This run uses the IHP SG13G2 PDK with a modified .lib file. The gates' delay, capacitance and power values were changed, so the results differ from those of the original IHP SG13G2. The other PDK files (.lef, .gds, wire RC) are unchanged.

<file path="config.mk">
export PLATFORM = ihp-sg13g2
export DESIGN_NAME = fsm_counter_seq
export DESIGN_NICKNAME = d
export VERILOG_FILES = /design/src/rtl/fsm_counter_seq_pkg.sv /design/src/rtl/fsm_counter_seq_tick_gen.sv /design/src/rtl/fsm_counter_seq.sv
export SDC_FILE = /design/constraint.sdc
export NUM_CORES = 1
export LEC_CHECK = 0
export BUFFER_PORTS_ARGS = -buffer_cell sg13g2_buf_1
export CORE_ASPECT_RATIO = 0.75
export CORE_MARGIN = 25
export CORE_UTILIZATION = 33
export CTS_CLUSTER_DIAMETER = 100
export DETAILED_ROUTE_END_ITERATION = 12
export LIB_FILES = /design/modified/sg13g2_stdcell_typ_1p20V_25C.lib
export SYNTH_ARGS = -nofsm -noshare
export SYNTH_HDL_FRONTEND = slang
export SYNTH_SLANG_ARGS = --single-unit
</file>
<file path="constraint.sdc">
create_clock -name clk -period 1.3 [get_ports clk]
set_input_delay 0.39 -clock clk [delete_from_list [all_inputs] [get_ports clk]]
set_output_delay 0.39 -clock clk [all_outputs]
set_load 0.05 [all_outputs]
</file>
<file path="src/rtl/fsm_counter_seq_pkg.sv">
// fsm_counter_pkg
// Shared definitions for the sequence counter and its tick generator:
//   - state_t  : FSM state encoding (IDLE, COUNTING, DONE)
//   - DIR_UP / DIR_DOWN : direction constants for the dir input
//   - clog2()  : counter-width helper, usable in parameter expressions
package fsm_counter_pkg;

    typedef enum logic [1:0] {
        IDLE     = 2'd0,
        COUNTING = 2'd1,
        DONE     = 2'd2
    } state_t;

    localparam logic DIR_UP   = 1'b0;
    localparam logic DIR_DOWN = 1'b1;

    // Bits needed to hold values 0..value-1 (value >= 2).
    function automatic int clog2(input int value);
        int r;
        r = 0;
        for (int i = 0; i < 31; i++) begin
            if ((32'sd1 <<< i) < value) begin
                r = i + 1;
            end
        end
        return r;
    endfunction

endpackage

</file>
<file path="src/rtl/fsm_counter_seq_tick_gen.sv">
// tick_gen
// Single-cycle enable generator: while en is high, counts 0..CLK_DIV-1 and
// pulses tick for the one clk in which the counter sits at CLK_DIV-1, then
// wraps to 0. While en is low the counter is held at 0, so the first tick
// after en rises arrives exactly CLK_DIV clks later.
// Ports:
//   clk  in  system clock
//   rst  in  asynchronous active-high reset
//   en   in  run enable
//   tick out one-clk pulse every CLK_DIV clks while enabled
module tick_gen
    import fsm_counter_pkg::*;
#(
    parameter int CLK_DIV = 1500000
) (
    input  logic clk,
    input  logic rst,
    input  logic en,
    output logic tick
);

    localparam int CW = clog2(CLK_DIV);
    localparam logic [CW-1:0] LAST = CW'(CLK_DIV - 1);

    logic [CW-1:0] cnt_q;
    logic [CW-1:0] cnt_d;

    always_comb begin
        cnt_d = cnt_q;
        if (!en || (cnt_q == LAST)) begin
            cnt_d = '0;
        end else begin
            cnt_d = cnt_q + CW'(1);
        end
    end

    assign tick = en && (cnt_q == LAST);

    always_ff @(posedge clk or posedge rst) begin
        if (rst) begin
            cnt_q <= '0;
        end else begin
            cnt_q <= cnt_d;
        end
    end

endmodule

</file>
<file path="src/rtl/fsm_counter_seq.sv">
// fsm_counter_seq
// Moore sequence counter. A rising edge on go (synchronised in) starts a run
// that counts up from 0 to CNT_MAX, or down from CNT_MAX to 0, one step per
// CLK_DIV clks. The terminal value is held in DONE for one tick period, then
// the FSM returns to IDLE. abort returns to IDLE with count cleared.
// Build option: define AUTO_REPEAT_EN to restart a run at the end of DONE
// while go is still held high (direction kept from the original start).
// Ports:
//   clk   in  system clock
//   rst   in  asynchronous active-high reset
//   go    in  start request, asynchronous to clk
//   abort in  synchronous abort (ignored in IDLE)
//   dir   in  0 = up, 1 = down; sampled only at start
//   count out current count value
//   busy  out high while COUNTING
//   done  out high while DONE
module fsm_counter_seq
    import fsm_counter_pkg::*;
#(
    parameter int CLK_DIV   = 1500000,
    parameter int CNT_WIDTH = 4,
    parameter int CNT_MAX   = 15
) (
    input  logic                 clk,
    input  logic                 rst,
    input  logic                 go,
    input  logic                 abort,
    input  logic                 dir,
    output logic [CNT_WIDTH-1:0] count,
    output logic                 busy,
    output logic                 done
);

    localparam logic [CNT_WIDTH-1:0] CNT_MAX_V = CNT_WIDTH'(CNT_MAX);

    state_t                 state_q, state_d;
    logic [CNT_WIDTH-1:0]   count_q, count_d;
    logic [CNT_WIDTH-1:0]   count_step;
    logic                   busy_q, done_q;
    logic                   dir_q, dir_d;
    logic                   sync1_q, sync2_q, prev_q;
    logic                   go_rise;
    logic                   tick;
    logic                   tick_en;

    assign go_rise = sync2_q & ~prev_q;

    // The tick counter keeps running through DONE so that DONE lasts exactly
    // one tick period; it wraps to 0 on the tick that enters DONE.
    assign tick_en = (state_q == COUNTING) || (state_q == DONE);

    tick_gen #(
        .CLK_DIV (CLK_DIV)
    ) u_tick_gen (
        .clk  (clk),
        .rst  (rst),
        .en   (tick_en),
        .tick (tick)
    );

    always_comb begin
        state_d    = state_q;
        count_d    = count_q;
        dir_d      = dir_q;
        count_step = (dir_q == DIR_UP) ? (count_q + CNT_WIDTH'(1))
                                       : (count_q - CNT_WIDTH'(1));
        case (state_q)
            IDLE: begin
                if (go_rise) begin
                    dir_d   = dir;
                    count_d = (dir == DIR_DOWN) ? CNT_MAX_V : '0;
                    state_d = COUNTING;
                end
            end
            COUNTING: begin
                if (abort) begin
                    state_d = IDLE;
                    count_d = '0;
                end else if (tick) begin
                    count_d = count_step;
                    // Terminal check on the new value prevents any wrap.
                    if (count_step == ((dir_q == DIR_UP) ? CNT_MAX_V : '0)) begin
                        state_d = DONE;
                    end
                end
            end
            DONE: begin
                if (abort) begin
                    state_d = IDLE;
                    count_d = '0;
                end else if (tick) begin
`ifdef AUTO_REPEAT_EN
                    if (sync2_q) begin
                        state_d = COUNTING;
                        count_d = (dir_q == DIR_DOWN) ? CNT_MAX_V : '0;
                    end else begin
                        state_d = IDLE;
                    end
`else
                    state_d = IDLE;
`endif
                end
            end
            default: begin
                state_d = IDLE;
                count_d = '0;
            end
        endcase
    end

    always_ff @(posedge clk or posedge rst) begin
        if (rst) begin
            state_q <= IDLE;
            count_q <= '0;
            busy_q  <= 1'b0;
            done_q  <= 1'b0;
            dir_q   <= DIR_UP;
            sync1_q <= 1'b0;
            sync2_q <= 1'b0;
            prev_q  <= 1'b0;
        end else begin
            state_q <= state_d;
            count_q <= count_d;
            // Outputs registered from the next state so they align with state_q.
            busy_q  <= (state_d == COUNTING);
            done_q  <= (state_d == DONE);
            dir_q   <= dir_d;
            sync1_q <= go;
            sync2_q <= sync1_q;
            prev_q  <= sync2_q;
        end
    end

    assign count = count_q;
    assign busy  = busy_q;
    assign done  = done_q;

endmodule

</file>
<file path="ihp-sg13g2_excerpts/config.mk">
# From ihp-sg13g2/config.mk (excerpt)
# The design's config.mk overrides what is set with ?=.
export DONT_USE_CELLS += \
sg13g2_lgcp_1 \
sg13g2_sighold \
sg13g2_slgcp_1 \
sg13g2_dfrbp_2
export IO_PLACER_V ?= Metal2
export IO_PLACER_H ?= Metal3
export CORE_MARGIN ?= 17.5
export PLACE_DENSITY ?= 0.65
export MIN_ROUTING_LAYER    ?= Metal2
export MAX_ROUTING_LAYER    ?= Metal5
</file>
<file path="ihp-sg13g2_excerpts/tech.lef">
# From ihp-sg13g2/lef/sg13g2_tech.lef (excerpt)
LAYER Metal2
  TYPE ROUTING ;
  DIRECTION VERTICAL ;
  PITCH 0.48 ;
  WIDTH 0.20 ;
END Metal2
LAYER Metal3
  TYPE ROUTING ;
  DIRECTION HORIZONTAL ;
  PITCH 0.42 ;
  WIDTH 0.20 ;
END Metal3
LAYER Metal4
  TYPE ROUTING ;
  DIRECTION VERTICAL ;
  PITCH 0.48 ;
  WIDTH 0.20 ;
END Metal4
LAYER Metal5
  TYPE ROUTING ;
  DIRECTION HORIZONTAL ;
  PITCH 0.42 ;
  WIDTH 0.20 ;
END Metal5
# From ihp-sg13g2/lef/sg13g2_stdcell.lef (excerpt)
SITE CoreSite
  CLASS CORE ;
  SIZE 0.48 BY 3.78 ;
END CoreSite
</file>
<file path="ihp-sg13g2_excerpts/setRC.tcl">
# From ihp-sg13g2/setRC.tcl (excerpt)
# kohm/um and pF/um, for estimates until the routed wires are extracted.
set_layer_rc -layer Metal2 -resistance 2.53519E-03 -capacitance 1.69121E-04
set_layer_rc -layer Metal3 -resistance 1.54329E-03 -capacitance 1.82832E-04
set_layer_rc -layer Metal4 -resistance 6.31424E-04 -capacitance 1.66454E-04
set_layer_rc -layer Metal5 -resistance 6.84051E-04 -capacitance 8.57431E-05
set_wire_rc -signal -resistance 2.07259E-03 -capacitance 1.73072E-04
set_wire_rc -clock -resistance 2.48603E-03 -capacitance 1.44812E-04
</file>
<file path="ihp-sg13g2_excerpts/modified/cells.lib">
/* modified .lib (not the original values) */
/* An excerpt, not the whole library; the values are the modified ones that the flow read. Cells:
   for some kinds of gate, the type with the most instances after synthesis of the first run. It
   also covers part of the worst setup path after synthesis of the first run. Some of that path's
   arcs have their delay table, with only the index points near the path's slews and loads. Where
   several tables fit an arc's edges, the slowest sets its delay; tables that set no delay on this
   path are left out. Further tables are examples, with their first few index points only.
   Everything else is left out. */
/* /design/modified/sg13g2_stdcell_typ_1p20V_25C.lib (modified) */
library (sg13g2_stdcell_typ_1p20V_25C) {
  delay_model : table_lookup;
  capacitive_load_unit (1,pf);
  leakage_power_unit : "1pW";
  time_unit : "1ns";
  voltage_unit : "1V";
  nom_voltage : 1.2;
  power_lut_template (POWER_7x7ds1) {
    variable_1 : input_transition_time;
    variable_2 : total_output_net_capacitance;
  }
  lu_table_template (TIMING_DELAY_7x7ds1) {
    variable_1 : input_net_transition;
    variable_2 : total_output_net_capacitance;
  }
  power_lut_template (passive_POWER_7x1ds1) {
    variable_1 : input_transition_time;
  }
  cell (sg13g2_a22oi_1) {
    area : 10.8486;
    cell_leakage_power : 111.092;
    pin (Y) {
      direction : "output";
      function : "!((A1*A2)+(B1*B2))";
      max_capacitance : 0.3;
      timing () {
        related_pin : "A1";
        timing_sense : negative_unate;
        timing_type : combinational;
        cell_rise (TIMING_DELAY_7x7ds1) {
          index_1 ("0.0186, 0.0966");
          index_2 ("0.001, 0.0234, 0.039");
          values ( \
            "0.0389342, 0.133596, 0.198534", \
            "0.0590602, 0.157576, 0.222782" \
          );
        }
      }
    }
    pin (A1) {
      direction : "input";
      capacitance : 0.0022346;
    }
    pin (A2) {
      direction : "input";
      capacitance : 0.0022289;
    }
    pin (B1) {
      direction : "input";
      capacitance : 0.00218727;
    }
    pin (B2) {
      direction : "input";
      capacitance : 0.00217108;
    }
  }
  cell (sg13g2_and2_1) {
    area : 9.072;
    cell_leakage_power : 72.9333;
    pin (X) {
      direction : "output";
      function : "(A*B)";
      max_capacitance : 0.3;
      timing () {
        related_pin : "A";
        timing_sense : positive_unate;
        timing_type : combinational;
        cell_rise (TIMING_DELAY_7x7ds1) {
          index_1 ("0.0186, 0.0966");
          index_2 ("0.001, 0.0234, 0.039");
          values ( \
            "0.0490601, 0.0999607, 0.132301", \
            "0.0728805, 0.124501, 0.156785" \
          );
        }
      }
    }
    pin (A) {
      direction : "input";
      capacitance : 0.00264426;
    }
    pin (B) {
      direction : "input";
      capacitance : 0.00263756;
    }
  }
  cell (sg13g2_buf_1) {
    area : 7.2576;
    cell_leakage_power : 51.849;
    pin (X) {
      direction : "output";
      function : "A";
      max_capacitance : 0.3;
      timing () {
        related_pin : "A";
        timing_sense : positive_unate;
        timing_type : combinational;
        cell_rise (TIMING_DELAY_7x7ds1) {
          index_1 ("0.0186, 0.0966");
          index_2 ("0.001, 0.0234, 0.039");
          values ( \
            "0.0337966, 0.0784142, 0.108046", \
            "0.0564225, 0.101475, 0.131155" \
          );
        }
      }
    }
    pin (A) {
      direction : "input";
      capacitance : 0.00201442;
    }
  }
  cell (sg13g2_dfrbpq_1) {
    area : 48.9888;
    cell_leakage_power : 234.837;
    pin (Q) {
      direction : "output";
      function : "IQ";
      max_capacitance : 0.3;
      timing () {
        related_pin : "CLK";
        timing_sense : non_unate;
        timing_type : rising_edge;
        cell_rise (TIMING_DELAY_7x7ds1) {
          index_1 ("0.0186, 0.0966");
          index_2 ("0.001, 0.0234");
          values ( \
            "0.175069, 0.248143", \
            "0.217149, 0.290866" \
          );
        }
      }
    }
    pin (CLK) {
      direction : "input";
      capacitance : 0.0025758;
      internal_power () {
        rise_power (passive_POWER_7x1ds1) {
          index_1 ("0.0186, 0.0966, 0.174");
          values ( \
            "0.0127038, 0.0122596, 0.0122899" \
          );
        }
      }
    }
    pin (D) {
      direction : "input";
      capacitance : 0.00132025;
    }
    pin (RESET_B) {
      direction : "input";
      capacitance : 0.00473059;
    }
    ff (IQ,IQN) {
      clear : "RESET_B'";
      clocked_on : "CLK";
      next_state : "D";
    }
  }
  cell (sg13g2_inv_1) {
    area : 5.4432;
    cell_leakage_power : 35.2818;
    pin (Y) {
      direction : "output";
      function : "!(A)";
      max_capacitance : 0.3;
      timing () {
        related_pin : "A";
        timing_sense : negative_unate;
        timing_type : combinational;
        cell_rise (TIMING_DELAY_7x7ds1) {
          index_1 ("0.0186, 0.0966, 0.174");
          index_2 ("0.001, 0.0234");
          values ( \
            "0.0180969, 0.0747093", \
            "0.0350534, 0.112094", \
            "0.0435242, 0.141706" \
          );
        }
      }
    }
    pin (A) {
      direction : "input";
      capacitance : 0.00306817;
    }
  }
  cell (sg13g2_mux2_1) {
    area : 18.144;
    cell_leakage_power : 184.754;
    pin (X) {
      direction : "output";
      function : "(!S*A0)+(S*A1)";
      max_capacitance : 0.3;
      timing () {
        related_pin : "A0";
        timing_sense : positive_unate;
        timing_type : combinational;
        cell_rise (TIMING_DELAY_7x7ds1) {
          index_1 ("0.0186, 0.0966");
          index_2 ("0.001, 0.0234, 0.039");
          values ( \
            "0.0544337, 0.103091, 0.133675", \
            "0.0789026, 0.127789, 0.15844" \
          );
        }
      }
    }
    pin (A0) {
      direction : "input";
      capacitance : 0.00280836;
    }
    pin (A1) {
      direction : "input";
      capacitance : 0.00291346;
    }
    pin (S) {
      direction : "input";
      capacitance : 0.00510081;
    }
  }
  cell (sg13g2_nand4_1) {
    area : 10.8864;
    cell_leakage_power : 43.9545;
    pin (Y) {
      direction : "output";
      function : "!(A*B*C*D)";
      max_capacitance : 0.3;
      timing () {
        related_pin : "D";
        timing_sense : negative_unate;
        timing_type : combinational;
        cell_fall (TIMING_DELAY_7x7ds1) {
          index_1 ("0.0186, 0.0966, 0.174, 0.3294");
          index_2 ("0.001, 0.0234, 0.039");
          values ( \
            "0.0564103, 0.177405, 0.260739", \
            "0.0739799, 0.19719, 0.280769", \
            "0.08602, 0.213136, 0.297081", \
            "0.103693, 0.24073, 0.326786" \
          );
        }
      }
    }
    pin (A) {
      direction : "input";
      capacitance : 0.00255522;
    }
    pin (B) {
      direction : "input";
      capacitance : 0.0026792;
    }
    pin (C) {
      direction : "input";
      capacitance : 0.00269587;
    }
    pin (D) {
      direction : "input";
      capacitance : 0.00266941;
    }
  }
  cell (sg13g2_nor2_1) {
    area : 7.2576;
    cell_leakage_power : 59.7049;
    pin (Y) {
      direction : "output";
      function : "!(A+B)";
      max_capacitance : 0.3;
      internal_power () {
        related_pin : "B";
        rise_power (POWER_7x7ds1) {
          index_1 ("0.0186, 0.0966");
          index_2 ("0.001, 0.0234");
          values ( \
            "0.00337084, 0.00400132", \
            "0.00324495, 0.00361909" \
          );
        }
      }
    }
    pin (A) {
      direction : "input";
      capacitance : 0.00319271;
    }
    pin (B) {
      direction : "input";
      capacitance : 0.00306501;
    }
  }
  cell (sg13g2_nor2_2) {
    area : 10.8864;
    pin (Y) {
      direction : "output";
      function : "!(A+B)";
      max_capacitance : 0.3;
      timing () {
        related_pin : "B";
        timing_sense : negative_unate;
        timing_type : combinational;
        cell_rise (TIMING_DELAY_7x7ds1) {
          index_1 ("0.0186, 0.0966");
          index_2 ("0.001, 0.0234, 0.039");
          values ( \
            "0.0208108, 0.0665425, 0.0971333", \
            "0.0345619, 0.0892721, 0.12055" \
          );
        }
      }
    }
    pin (A) {
      direction : "input";
      capacitance : 0.00609349;
    }
    pin (B) {
      direction : "input";
      capacitance : 0.00588454;
    }
  }
  cell (sg13g2_nor4_2) {
    area : 21.7728;
    pin (Y) {
      direction : "output";
      function : "!(A+B+C+D)";
      max_capacitance : 0.6;
      timing () {
        related_pin : "A";
        timing_sense : negative_unate;
        timing_type : combinational;
        cell_rise (TIMING_DELAY_7x7ds1) {
          index_1 ("0.174, 0.3294");
          index_2 ("0.001, 0.0468");
          values ( \
            "0.10272, 0.289208", \
            "0.117878, 0.312203" \
          );
        }
      }
    }
    pin (A) {
      direction : "input";
      capacitance : 0.00604682;
    }
    pin (B) {
      direction : "input";
      capacitance : 0.00600302;
    }
    pin (C) {
      direction : "input";
      capacitance : 0.00595566;
    }
    pin (D) {
      direction : "input";
      capacitance : 0.00581067;
    }
  }
  cell (sg13g2_o21ai_1) {
    area : 9.072;
    cell_leakage_power : 96.2464;
    pin (Y) {
      direction : "output";
      function : "!((A1+A2)*B1)";
      max_capacitance : 0.3;
      timing () {
        related_pin : "A1";
        timing_sense : negative_unate;
        timing_type : combinational;
        cell_rise (TIMING_DELAY_7x7ds1) {
          index_1 ("0.0186, 0.0966");
          index_2 ("0.001, 0.0234");
          values ( \
            "0.0521364, 0.174429", \
            "0.0743717, 0.199705" \
          );
        }
      }
    }
    pin (A1) {
      direction : "input";
      capacitance : 0.00306811;
    }
    pin (A2) {
      direction : "input";
      capacitance : 0.00303995;
    }
    pin (B1) {
      direction : "input";
      capacitance : 0.00292076;
    }
  }
  cell (sg13g2_xor2_1) {
    area : 14.5152;
    cell_leakage_power : 118.283;
    pin (X) {
      direction : "output";
      function : "(A^B)";
      max_capacitance : 0.3;
      timing () {
        related_pin : "B";
        timing_sense : positive_unate;
        timing_type : combinational;
        when : "!A";
        cell_fall (TIMING_DELAY_7x7ds1) {
          index_1 ("0.0186, 0.0966");
          index_2 ("0.001, 0.0234");
          values ( \
            "0.075297, 0.131945", \
            "0.104326, 0.162317" \
          );
        }
      }
      internal_power () {
        related_pin : "B";
        rise_power (POWER_7x7ds1) {
          index_1 ("0.0186, 0.0966");
          index_2 ("0.001, 0.0234");
          values ( \
            "0.0100191, 0.00942874", \
            "0.00903654, 0.00895826" \
          );
        }
      }
    }
    pin (A) {
      direction : "input";
      capacitance : 0.00465367;
    }
    pin (B) {
      direction : "input";
      capacitance : 0.00415984;
    }
  }
}
</file>
(results with the modified .lib)
# == The excerpt's cells in the synthesized netlist of the first run ==
# synth_cell_usage
cell,count,total_area_um2
dfrbpq_1,31,1518.7
nor2_1,22,159.7
xor2_1,16,232.2
nand4_1,11,119.8
inv_1,8,43.5
a22oi_1,7,75.9
and2_1,7,63.5
o21ai_1,5,45.4
nor2_2,4,43.5
buf_1,4,29.0
nor4_2,1,21.8
mux2_1,1,18.1
other types (13),50,526.2
total,167,2897.3

# == Worst setup path after synthesis of the first run, arc by arc ==
# No wires, ideal clock.
# synth_launch
path_type,reg2reg
launch_clk_at_ns,0.0000
# synth_path_arcs
cell,arc,edges,input_transition_ns,fanout,load_pF,arc_delay_ns
dfrbpq_1,CLK->Q,rise->rise,0.0000,6,0.0186,0.2222
nand4_1,C->Y,rise->fall,0.0947,5,0.0227,0.1910
nor4_2,A->Y,fall->rise,0.1887,6,0.0180,0.1737
nand4_1,D->Y,rise->fall,0.1442,1,0.0041,0.0987
xor2_1,B->X,fall->fall,0.0641,1,0.0057,0.1043
nor2_2,B->Y,fall->rise,0.0568,1,0.0013,0.0282
# synth_path_end
t_arrival_ns,0.8183
required_ns,1.1701
path_slack_ns,0.3518

(results with the modified .lib)
==> out/results.tsv, run 1 <==
stage	metric	value	unit
global_routing	initial_antenna_violation_count	0	
sta	slew_headroom	0.9176	
clocking	cts.sinks	31	
drt	postRouteWirelength	4329	um
floorplan	die_x_extent	158.2	um
logic_synthesis	muxShareOfSynthArea	0.006262	
drt	drt-metal2-wl	2187	um
drt	detailroute.wirelength.metal3	2078	um
hold_path	holdCritPathClass	flop to flop	
clocking	cts_buffers	9	
global_routing	globalRouteTotalUtil	0.03133	
clocking	cts_root_buf	sg13g2_buf_4	
sta	setup_viol	0	
logic_synthesis	synthesis.area_per_instance	17.35	um2
layout	final_nets	199	
global_routing	grt_pass1_wl	7120	um
sta	final-max-slew-violation-count	0	
setup_path	crit_fanout	8	
place	port_buffers	10	
logic_synthesis	synth_simple_gate_area_share	0.2618	
clocking	tritoncts	done	
logic_synthesis	synth_area_leaders	sg13g2_dfrbpq_1 (52%), sg13g2_xor2_1 (8.0%), sg13g2_nor2_1 (5.5%), sg13g2_nand4_1 (4.1%), sg13g2_xnor2_1 (3.0%)	
global_routing	number_of_global_route_vias_before_repair	1245	
logic_synthesis	netlist_instances	167	
sta	clock.fmax	0.9029	GHz
clocking	cts_post_setup_buffers_inserted	0	
clocking	cts.clk_slew.worst_paths	0.02	ns
logic_synthesis	yosys.area.top_type	sg13g2_dfrbpq_1	
logic_synthesis	synth_comb_area_leader	simple AND/OR/NAND/NOR gates	
layout	final_common_cell	sg13g2_dfrbpq_1	
setup_path	cp_data_required_time	1.31	ns
clocking	cts.hold.buffers_added	0	
sta	setup_total_negative_slack	0	ns
logic_synthesis	synthesis.nets	172	
pwr	power.ir.vdd_worst	6.342	mV
logic_synthesis	synthFlopType	sg13g2_dfrbpq_1	
logic_synthesis	yosys.cell_types.count	25	
sta	rsz0062_at_grt	false	
clocking	htree_levels	3	
logic_synthesis	synth_xor_area_frac	0.1102	
floorplan	core-area	0.008535	mm2
drt	vias_per_cell	6.244	
floorplan	initial_utilization	0.3395	
logic_synthesis	synth-seq-area-share	0.5242	
sta	fanout_violations	0	
drt	wl_metal4	63	um
sta	tightest_slew	0.2066	ns
floorplan	boundaryPins	11	
logic_synthesis	synthesis.area	0.002898	mm2
global_routing	overflow	0	
place	post-dp-hpwl	3170	um
clocking	post_cts_resize_count	0	
drt	drt_first_pass_iters	4	
global_routing	largest_net_degree_at_the_start_of_global_routing	9	
sta	timing_hold_violations_final	0	
setup_path	r2r_slack	0.19	ns
drt	wire_per_inst	22.43	um
layout	most_used_cells_in_the_layout_excluding_fill_and_tap_cells	sg13g2_dfrbpq_1 (31), sg13g2_nor2_1 (22), sg13g2_buf_1 (19), sg13g2_xor2_1 (16)	
setup_path	path_class	flop to flop	
floorplan	dieArea	0.02075	mm2
place	gp_routability_congestion	0.4541	
drt	first_iter_violations	53	
logic_synthesis	synth_compound_gate_area_share	0.07255	
sta	final_critical_path_required_period	1.107	ns
layout	post_route_cells_drive_above_1_share	0.08290	
setup_path	cp-start-kind	flop	
sta	final.period_utilization	0.8519	
floorplan	chipHeight	131.2	um
logic_synthesis	area_share_of_the_largest_cell_type_after_synthesis	0.5242	
floorplan	n_tap_cell	0	
flow_run	drv.max_cap_violation_count	0	
logic_synthesis	ys.warnings.count	1	
pwr	leakagePower	259.0	nW
pwr	pwr_density	778.4	mW/mm2
floorplan	num_rows	21	
drt	dr_total_vias	1205	
sta	hold_ws	0.2141	ns
drt	drcViolationCount	0	
run_status	status	complete, no violations	
setup_path	timing.critical_path.to_type	flop	
setup_path	cp.arrival	1.12	ns
layout	flow.area_growth_from_synthesis	8.766	%
drt	ant_nets	0	
logic_synthesis	synth-seq-cells	31	
clocking	clock_tree.buffer_depth	2	
sta	fin_skew	0.003739	ns
clocking	clk-insertion-delay-late	0.14	ns
layout	num_antenna_cells	0	
==> final timing paths <==
| path | startpoint | end | depth (start not counted) |
|---|---|---|---|
| worst max-delay path | u_tick_gen.cnt_q[8] | u_tick_gen.cnt_q[15] | 6 |
| worst min-delay path | sync1_q | sync2_q | 0 |
| max in group asynchronous | rst | count[1] | 3 |
| min in group asynchronous | rst | u_tick_gen.cnt_q[2] | 2 |
| worst min register to register | sync1_q | sync2_q | 0 |
| worst max register to register | u_tick_gen.cnt_q[8] | u_tick_gen.cnt_q[15] | 6 |
==> state kept, by name (all words and copies together) (netlist names) <==
| register | flops |
|---|---|
| count | 4 |
| dir_q | 1 |
| done | 1 |
| prev_q | 1 |
| state_q | 1 |
| sync1_q | 1 |
| sync2_q | 1 |
| u_tick_gen.cnt_q | 21 |
==> cell type report <==
class                           count  area [um2]
Clock inverter                      1       5.443
Fill cell                         540        5383
Inverter                            8       43.55
Multi-Input combinational cell    124        1306
Sequential cell                    31        1519
Clock buffer                        9       130.6
Timing Repair Buffer               20       147.0
==> kinds of logic after synthesis <==
logic type	Yosys count
xor gates and xnor gates	22
AOI/OAI and AO/OA	20
DFF	31
buffers and inverters	12
and+or+nand+nor	81
muxes	1
==> metrics by stage <==
stage	utilization	cells	instance area [um2]	setup slack, ns	total power, mW
after CTS	0.3693	193	3152	0.1803	2.476
after global routing	0.3693	193	3152	0.08581	2.550
after floorplan	-	167	2898	0.2344	1.842
after global placement	0.3533	183	3016	0.2284	1.920
final	0.3693	193	3152	0.1925	2.453
after detailed placement	0.3533	183	3016	0.1852	1.921
==> report_power, final <==
| group | switching (mW) | internal [mW] |
|---|---|---|
| clock | 0.210 | 0.331 |
| combinational | 0.179 | 0.113 |
| sequential | 0.0484 | 1.57 |
| total | 0.437 | 2.02 |
==> cell usage after synthesis (4+ instances only) <==
cell type         n
sg13g2_nor2_2     4
sg13g2_inv_1      8
sg13g2_nand3_1    6
sg13g2_nor4_1     4
sg13g2_nand2_1   11
sg13g2_xnor2_1    6
sg13g2_xor2_1    16
sg13g2_nand2b_1   4
sg13g2_a21oi_1    4
sg13g2_nand4_1   11
sg13g2_nor2_1    22
sg13g2_o21ai_1    5
sg13g2_a22oi_1    7
sg13g2_buf_1      4
sg13g2_dfrbpq_1  31
sg13g2_and2_1     7
==> critical path, stage by stage, from the launching register on <==
cell and delay [ns]:
sg13g2_dfrbpq_1 0.26, sg13g2_nand4_1 0.09, sg13g2_nor4_1 0.19, sg13g2_nand3_1 0.16
sg13g2_nand2_1 0.12, sg13g2_buf_2 0.12, sg13g2_nor2_1 0.03
==> routing by layer <==
layer / global-route usage / up-vias / share of wire
Metal2: 0.07252 / 532 / 0.51
Metal4: 0 / 0 / 0.015
Metal1: - / 654 / -
Metal3: 0.05437 / 19 / 0.48
Metal5: 0 / - / 0
Note: power is estimated with default switching activity, not from simulation.
==> run 2: changes to the inputs <==
--- a/config.mk
+++ b/config.mk
@@ -5,6 +5,7 @@
 export SDC_FILE = /design/constraint.sdc
 export NUM_CORES = 1
 export LEC_CHECK = 0
+export ABC_AREA = 1
 export BUFFER_PORTS_ARGS = -buffer_cell sg13g2_buf_1
 export CORE_ASPECT_RATIO = 0.75
 export CORE_MARGIN = 25
(results with the modified .lib)
==> run 2 against run 1 <==
  * Synthesized area is 4.3% lower
  * Worst setup slack lost 0.045 ns
  * Clock power about the same
  * Via count rose by 3.5%
  * Highest routed layer unchanged
==> out/results.tsv, run 2 <==
stage	metric	value	unit	change
setup_path	cp_data_required_time	1.31	ns	about the same
hold_path	holdPathStages	0		unchanged
sta	final.period_utilization	0.8866		+0.03464
place	gp_routability_congestion	0.4649		+2.4%
sta	timing_hold_violations_final	0		unchanged
floorplan	initial_utilization	0.3489		+0.009360
setup_path	r2r_worst_path_depth	12		+6
layout	layout.cell_area.non_filler	0.003057	mm2	-3.0%
setup_path	number_of_buffers_and_inverters_on_the_critical_path	1		unchanged
sta	clock.fmax	0.8677	GHz	-3.9%
global_routing	initial_antenna_violation_count	0		unchanged
pwr	leakagePower	234.2	nW	-9.6%
logic_synthesis	synthesis.nets	185		+7.6%
setup_path	cp.depth	12		+6
layout	most_used_cells_in_the_layout_excluding_fill_and_tap_cells	sg13g2_dfrbpq_1 (31), sg13g2_inv_1 (27), sg13g2_nand2_1 (25), sg13g2_nor2_1 (20), sg13g2_nor3_1 (19)		
setup_path	crit_path_top_delay_cell	sg13g2_dfrbpq_1		
sta	tightest_slew	0.1758	ns	-0.03083 ns
layout	layout_cells_excl_fill	210		+8.8%
floorplan	boundaryPins	11		unchanged
floorplan	chipHeight	129.4	um	-1.3%
logic_synthesis	synthesis.area	0.002772	mm2	-4.3%
clocking	cts_root_buf	sg13g2_buf_4		
global_routing	largest_net_degree_at_the_start_of_global_routing	9		unchanged
floorplan	core-area	0.007947	mm2	-6.9%
logic_synthesis	synthTopCellsByCount	sg13g2_dfrbpq_1 (31), sg13g2_inv_1 (26), sg13g2_nand2_1 (25), sg13g2_nor2_1 (20), sg13g2_nor3_1 (19)		
logic_synthesis	synth-seq-cells	31		unchanged
global_routing	overflow	0		unchanged
clocking	clk-insertion-delay-late	0.14	ns	about the same
drt	postRouteWirelength	4244	um	-2.0%
logic_synthesis	ys.warnings.count	1		unchanged
sta	final_critical_path_required_period	1.153	ns	+0.04504 ns
clocking	cts.sinks	31		unchanged
logic_synthesis	synthesis.area_per_instance	15.40	um2	-11%
setup_path	crit_fanout	5		-3
floorplan	die_x_extent	155.8	um	-1.5%
drt	drt_first_pass_iters	4		unchanged
setup_path	timing.critical_path.to_type	flop		
pwr	pwr_density	796.2	mW/mm2	+2.3%
global_routing	number_of_global_route_vias_before_repair	1304		+4.7%
logic_synthesis	area_share_of_the_largest_cell_type_after_synthesis	0.5478		+0.02365
place	pre_cts_ws	0.1262	ns	-0.05896 ns
drt	ant_nets	0		unchanged
drt	dr_total_vias	1247		+3.5%
clocking	cts_buffers	9		unchanged
layout	num_antenna_cells	0		unchanged
drt	vias_per_cell	5.938		-4.9%
setup_path	cp.arrival	1.16	ns	+0.04 ns
setup_path	crit_path_frequent_cell	sg13g2_nor2b_2		
setup_path	cp-start-kind	flop		
hold_path	min_from	sync1_q		
drt	detailroute.wirelength.metal3	2105	um	+1.3%
hold_path	timing.hold.worst_endpoint	sync2_q		
logic_synthesis	yosys.area.top_type	sg13g2_dfrbpq_1		
layout	largest_reg_flops	21		unchanged
setup_path	cp_top_family	simple AND/OR/NAND/NOR gates		
clocking	cts.hold.buffers_added	0		unchanged
sta	fanout_violations	0		unchanged
global_routing	grt_pass1_wl	6991	um	-1.8%
flow_run	drv.max_cap_violation_count	0		unchanged
layout	final_common_cell	sg13g2_dfrbpq_1		
layout	post_route_cells_drive_above_1_share	0.08571		+0.002813
setup_path	r2r_slack	0.15	ns	-0.05 ns
clocking	tritoncts	done		
place	port_buffers	10		unchanged
setup_path	critical-path-max-stage-delay	0.22	ns	-0.04 ns
sta	post_layout_worst_setup_margin	0.1475	ns	-0.04504 ns
floorplan	dieArea	0.02016	mm2	-2.8%
clocking	cts_post_setup_buffers_inserted	0		unchanged
floorplan	num_rows	20		-4.8%
drt	first_iter_violations	45		-15%
logic_synthesis	post-synth-top-count-cell	sg13g2_dfrbpq_1		
floorplan	n_tap_cell	0		unchanged
logic_synthesis	synth-seq-area-share	0.5478		+0.02365
sta	final-max-slew-violation-count	0		unchanged
place	detailed_place.area	0.002905	mm2	-3.7%
setup_path	r2r_start	u_tick_gen.cnt_q[0]		
drt	drt-metal2-wl	2102	um	-3.9%
clocking	htree_levels	3		unchanged
hold_path	holdCritPathClass	flop to flop		
clocking	clock_tree.buffer_depth	2		unchanged
run_status	status	complete, no violations		
logic_synthesis	yosys.cell_types.count	22		-12%
sta	fin_skew	0.002807	ns	-0.0009316 ns
setup_path	path_class	flop to flop		
drt	dr.max_layer_used	Metal4		
layout	final_nets	216		+8.5%
logic_synthesis	netlist_instances	180		+7.8%
sta	slew_headroom	0.9299		+0.01229
logic_synthesis	synth_area_leaders	sg13g2_dfrbpq_1 (55%), sg13g2_nand2_1 (6.5%), sg13g2_nor3_1 (6.2%), sg13g2_nor2_1 (5.2%), sg13g2_inv_1 (5.1%)		
drt	drcViolationCount	0		unchanged
setup_path	rr_endpoint	u_tick_gen.cnt_q[20]		
clocking	post_cts_resize_count	0		unchanged
clocking	cts.clk_slew.worst_paths	0.02	ns	about the same
place	placed_cells_incl_taps	198		+8.2%
drt	wl_metal4	36	um	-43%
place	post-dp-hpwl	3257	um	+2.8%
pwr	power.ir.vdd_worst	4.886	mV	-23%
sta	setup_viol	0		unchanged
layout	flow.area_growth_from_synthesis	10.27	%	
global_routing	globalRouteTotalUtil	0.03188		+0.0005482
setup_path	critical_path.cell_chain	nand2_2 -> nor2b_2 -> nand4_1 -> nor3_2 -> nand4_1 -> buf_2 -> nor2b_2 -> nand4_1 -> nor2b_2 -> nand3_1 -> nand2_1 -> nor2b_2		
layout	registers.top_by_ff_count	u_tick_gen.cnt_q		
drt	wire_per_inst	20.21	um	-9.9%
logic_synthesis	synthFlopType	sg13g2_dfrbpq_1		
-- run 2: cell count changes after synthesis, moves of 5 or more --
cell,before,now
sg13g2_nand2_1,11,25
sg13g2_nor3_1,0,19
sg13g2_inv_1,8,26
sg13g2_nor2b_1,3,8
sg13g2_and2_1,7,0
sg13g2_nand4_1,11,6
sg13g2_xor2_1,16,0
-- run 2: through the flow --
stage | utilization | hold slack (ns) | power [mW] | TNS [ns]
3_3_place_gp | 0.3655 | 0.2090 | 1.902 | 0
5_1_grt | 0.3847 | 0.2279 | 2.533 | -0.01332
3_5_place_dp | 0.3655 | 0.2109 | 1.905 | 0
2_1_floorplan | - | 0.2059 | 1.828 | 0
6_report | 0.3847 | 0.2168 | 2.434 | 0
4_1_cts | 0.3826 | 0.2180 | 2.453 | 0
-- run 2: worst max path at each step --
stage | startpoint | to | slack, ns
2_1_floorplan | rst | count[0] | 0.23
3_3_place_gp | u_tick_gen.cnt_q[1] | u_tick_gen.cnt_q[19] | 0.14
3_5_place_dp | u_tick_gen.cnt_q[0] | u_tick_gen.cnt_q[20] | 0.13
4_1_cts | u_tick_gen.cnt_q[0] | u_tick_gen.cnt_q[20] | 0.11
5_1_grt | u_tick_gen.cnt_q[0] | u_tick_gen.cnt_q[20] | -0.01
6_report | u_tick_gen.cnt_q[0] | u_tick_gen.cnt_q[20] | 0.15
-- run 2: final cells by class --
| type | instances | area (um2) |
|---|---|---|
| flip-flops and latches | 31 | 1519 |
| fillers | 506 | 4890 |
| multi-input cells | 122 | 1103 |
| clock buffers | 9 | 130.6 |
| inverters | 26 | 141.5 |
| clock inverters | 1 | 5.443 |
| repair buffers | 21 | 157.9 |
-- run 2: routing by layer --
layer,vias to the layer above,GRT usage
Metal1,681,-
Metal2,556,0.07321
Metal3,10,0.05626
Metal4,0,0
Metal5,-,0
-- run 2: cells by family after synthesis --
| logic type | synth area share |
|---|---|
| buffers and inverters | 0.05432 |
| and+or+nand+nor | 0.3148 |
| DFF | 0.5478 |
| xor gates and xnor gates | 0.01047 |
| AOI/OAI and AO/OA | 0.06605 |
| muxes | 0.006545 |
-- run 2: report_power, final --
group	switching (mW)	internal (mW)
registers	0.0304	1.56
clock network	0.208	0.331
logic	0.183	0.123
-- run 2: worst reg2reg max path, stage delays in order (launching register included) --
cell and delay, ns:
sg13g2_dfrbpq_1 0.22, sg13g2_nand2_2 0.05, sg13g2_nor2b_2 0.05, sg13g2_nand4_1 0.10
sg13g2_nor3_2 0.10, sg13g2_nand4_1 0.07, sg13g2_buf_2 0.06, sg13g2_nor2b_2 0.05
sg13g2_nand4_1 0.10, sg13g2_nor2b_2 0.08, sg13g2_nand3_1 0.07, sg13g2_nand2_1 0.03
sg13g2_nor2b_2 0.06
==> run 3: changes to the inputs <==
==> constraint.sdc (replaced) <==
create_clock -name clk -period 1.3 [get_ports clk]
set_input_delay 0.195 -clock clk [delete_from_list [all_inputs] [get_ports clk]]
set_output_delay 0.195 -clock clk [all_outputs]
set_load 0.05 [all_outputs]
(results with the modified .lib)
==> run 3 against run 2 <==
  * Combinational power increased by 2%
  * Flip-flop and latch count unchanged
  * Worst hold slack got worse by 0.088 ns
  * Core utilization decreased by 0.30 points
==> out/results.tsv, run 3 (synthesis gave the netlist of run 2 again) <==
stage	metric	value	unit	change
run_status	status	complete, no violations		
setup_path	cp.arrival	1.18	ns	+0.02 ns
clocking	cts.sinks	31		unchanged
clocking	cts_root_buf	sg13g2_buf_4		
drt	first_iter_violations	43		-4.4%
clocking	htree_levels	3		unchanged
global_routing	grt_pass1_wl	7207	um	+3.1%
layout	num_antenna_cells	0		unchanged
floorplan	chipHeight	129.4	um	unchanged
global_routing	overflow	0		unchanged
sta	final-max-slew-violation-count	0		unchanged
setup_path	critical_path.cell_chain	nand2_2 -> nor2b_2 -> nand4_1 -> nor3_2 -> nand4_1 -> buf_2 -> nor2b_2 -> nand4_1 -> nor2b_2 -> nand3_1 -> nand2_1 -> nor2b_2		
floorplan	initial_utilization	0.3489		unchanged
pwr	leakagePower	234.7	nW	+0.18%
hold_path	holdCritPathClass	input pin to flop		
layout	final_common_cell	sg13g2_dfrbpq_1		
floorplan	die_x_extent	155.8	um	unchanged
clocking	cts_buffers	9		unchanged
floorplan	core-area	0.007947	mm2	unchanged
global_routing	initial_antenna_violation_count	0		unchanged
sta	fanout_violations	0		unchanged
layout	post_route_cells_drive_above_1_share	0.08213		-0.003589
floorplan	dieArea	0.02016	mm2	unchanged
clocking	clock_tree.buffer_depth	2		unchanged
flow_run	drv.max_cap_violation_count	0		unchanged
sta	hold_ws	0.1288	ns	-0.08797 ns
drt	drt_first_pass_iters	5		+1
setup_path	cp-start-kind	flop		
setup_path	cp_data_required_time	1.31	ns	about the same
sta	final.period_utilization	0.9060		+0.01949
place	post-dp-hpwl	3277	um	+0.61%
floorplan	n_tap_cell	0		unchanged
drt	wire_per_inst	20.06	um	-0.75%
layout	postLayoutCoreUtil	0.3817		-0.002968
layout	filler_cell_count	515		+1.8%
layout	flow.area_growth_from_synthesis	9.424	%	
global_routing	number_of_global_route_vias_before_repair	1301		-0.23%
pwr	power.ir.vdd_worst	6.415	mV	+31%
layout	registers.top_by_ff_count	u_tick_gen.cnt_q		
drt	vias_per_cell	5.850		-1.5%
clocking	clk-insertion-delay-late	0.14	ns	about the same
setup_path	crit_path_frequent_cell	sg13g2_nor2b_2		
drt	drcViolationCount	0		unchanged
sta	fin_skew	0.003666	ns	+0.0008591 ns
sta	setup_total_negative_slack	0	ns	unchanged
drt	ant_nets	0		unchanged
sta	slew_headroom	0.9291		about the same
global_routing	largest_net_degree_at_the_start_of_global_routing	9		unchanged
sta	setup_viol	0		unchanged
sta	tightest_slew	0.1778	ns	+0.001981 ns
layout	most_used_cells_in_the_layout_excluding_fill_and_tap_cells	sg13g2_dfrbpq_1 (31), sg13g2_inv_1 (27), sg13g2_nand2_1 (25), sg13g2_nor2_1 (20), sg13g2_nor3_1 (19)		
sta	clock.fmax	0.8490	GHz	-2.2%
clocking	cts.hold.buffers_added	0		unchanged
setup_path	path_class	flop to flop		
sta	rsz0062_at_grt	false		
layout	largest_reg_flops	21		unchanged
layout	layout.cell_area.non_filler	0.003034	mm2	-0.77%
setup_path	timing.critical_path.to_type	flop		
drt	dr_total_vias	1211		-2.9%
setup_path	crit_path_top_delay_cell	sg13g2_dfrbpq_1		
floorplan	num_rows	20		unchanged
clocking	tritoncts	done		
place	detailed_place.area	0.002889	mm2	-0.56%
setup_path	critical-path-max-stage-delay	0.22	ns	about the same
setup_path	r2r_slack	0.12	ns	-0.03 ns
setup_path	crit_fanout	5		unchanged
floorplan	boundaryPins	11		unchanged
global_routing	globalRouteTotalUtil	0.03208		+0.0002014
pwr	pwr_density	803.0	mW/mm2	+0.85%
layout	final_nets	213		-1.4%
place	gp_routability_congestion	0.4650		about the same
sta	timing_hold_violations_final	0		unchanged
clocking	cts.clk_slew.worst_paths	0.02	ns	about the same
drt	postRouteWirelength	4152	um	-2.2%
sta	final_critical_path_required_period	1.178	ns	+0.02533 ns
place	port_buffers	10		unchanged
-- run 3: cell types whose count changed in the layout (fill, tap and decap cells not counted), sizes merged --
cell  before  now
buf       30   27
-- run 3: worst max-delay path, delay by kind of cell (launching register included) --
family / cells / cell delay, ns
simple gates: 11 / 0.78
flops: 1 / 0.22
buf+inv: 1 / 0.07
-- run 3: path summary, 6_finish.rpt --
kind / depth (start not counted) / end / from
max: 12 / u_tick_gen.cnt_q[20] / u_tick_gen.cnt_q[0]
min in group asynchronous: 2 / u_tick_gen.cnt_q[5] / rst
max reg2reg: 12 / u_tick_gen.cnt_q[20] / u_tick_gen.cnt_q[0]
min: 1 / sync1_q / go
min reg2reg: 0 / sync2_q / sync1_q
max in group asynchronous: 3 / u_tick_gen.cnt_q[19] / rst
-- run 3: metrics by stage --
stage	total power [mW]	cells	worst slack (ns)
global placement	1.899	196	0.1545
finish	2.436	207	0.1221
CTS	2.452	206	0.1167
floorplan	1.828	180	0.2643
global route	2.532	207	0.00005651
detailed placement	1.911	196	0.1292
-- run 3: what timing repair did --
action / CTS / global route
gates resized for setup: 0 / 0
setup endpoints to repair: 0 / 2
hold endpoints to repair: 0 / 0
setup buffers: 0 / 1
-- run 3: area by class of cell --
cell class / instances / area [um2] / share of cell area
Multi-Input combinational cell: 122 / 1103 / 0.3636
Inverter: 26 / 141.5 / 0.04665
Clock buffer: 9 / 130.6 / 0.04306
Sequential cell: 31 / 1519 / 0.5006
Clock inverter: 1 / 5.443 / 0.001794
Timing Repair Buffer: 18 / 134.3 / 0.04426
-- run 3: routing by layer --
metal / vias to the layer above / GRT usage / wire, um
Metal1: 671 / - / -
Metal2: 536 / 0.07367 / 2114
Metal3: 4 / 0.05661 / 2009
Metal4: 0 / 0 / 28
Metal5: - / 0 / 0
-- run 3: power by group --
part,internal [mW],total (mW),switching [mW]
combinational,0.122,0.312,0.190
clock,0.331,0.536,0.205
sequential,1.56,1.59,0.0306
total,2.01,2.44,0.425
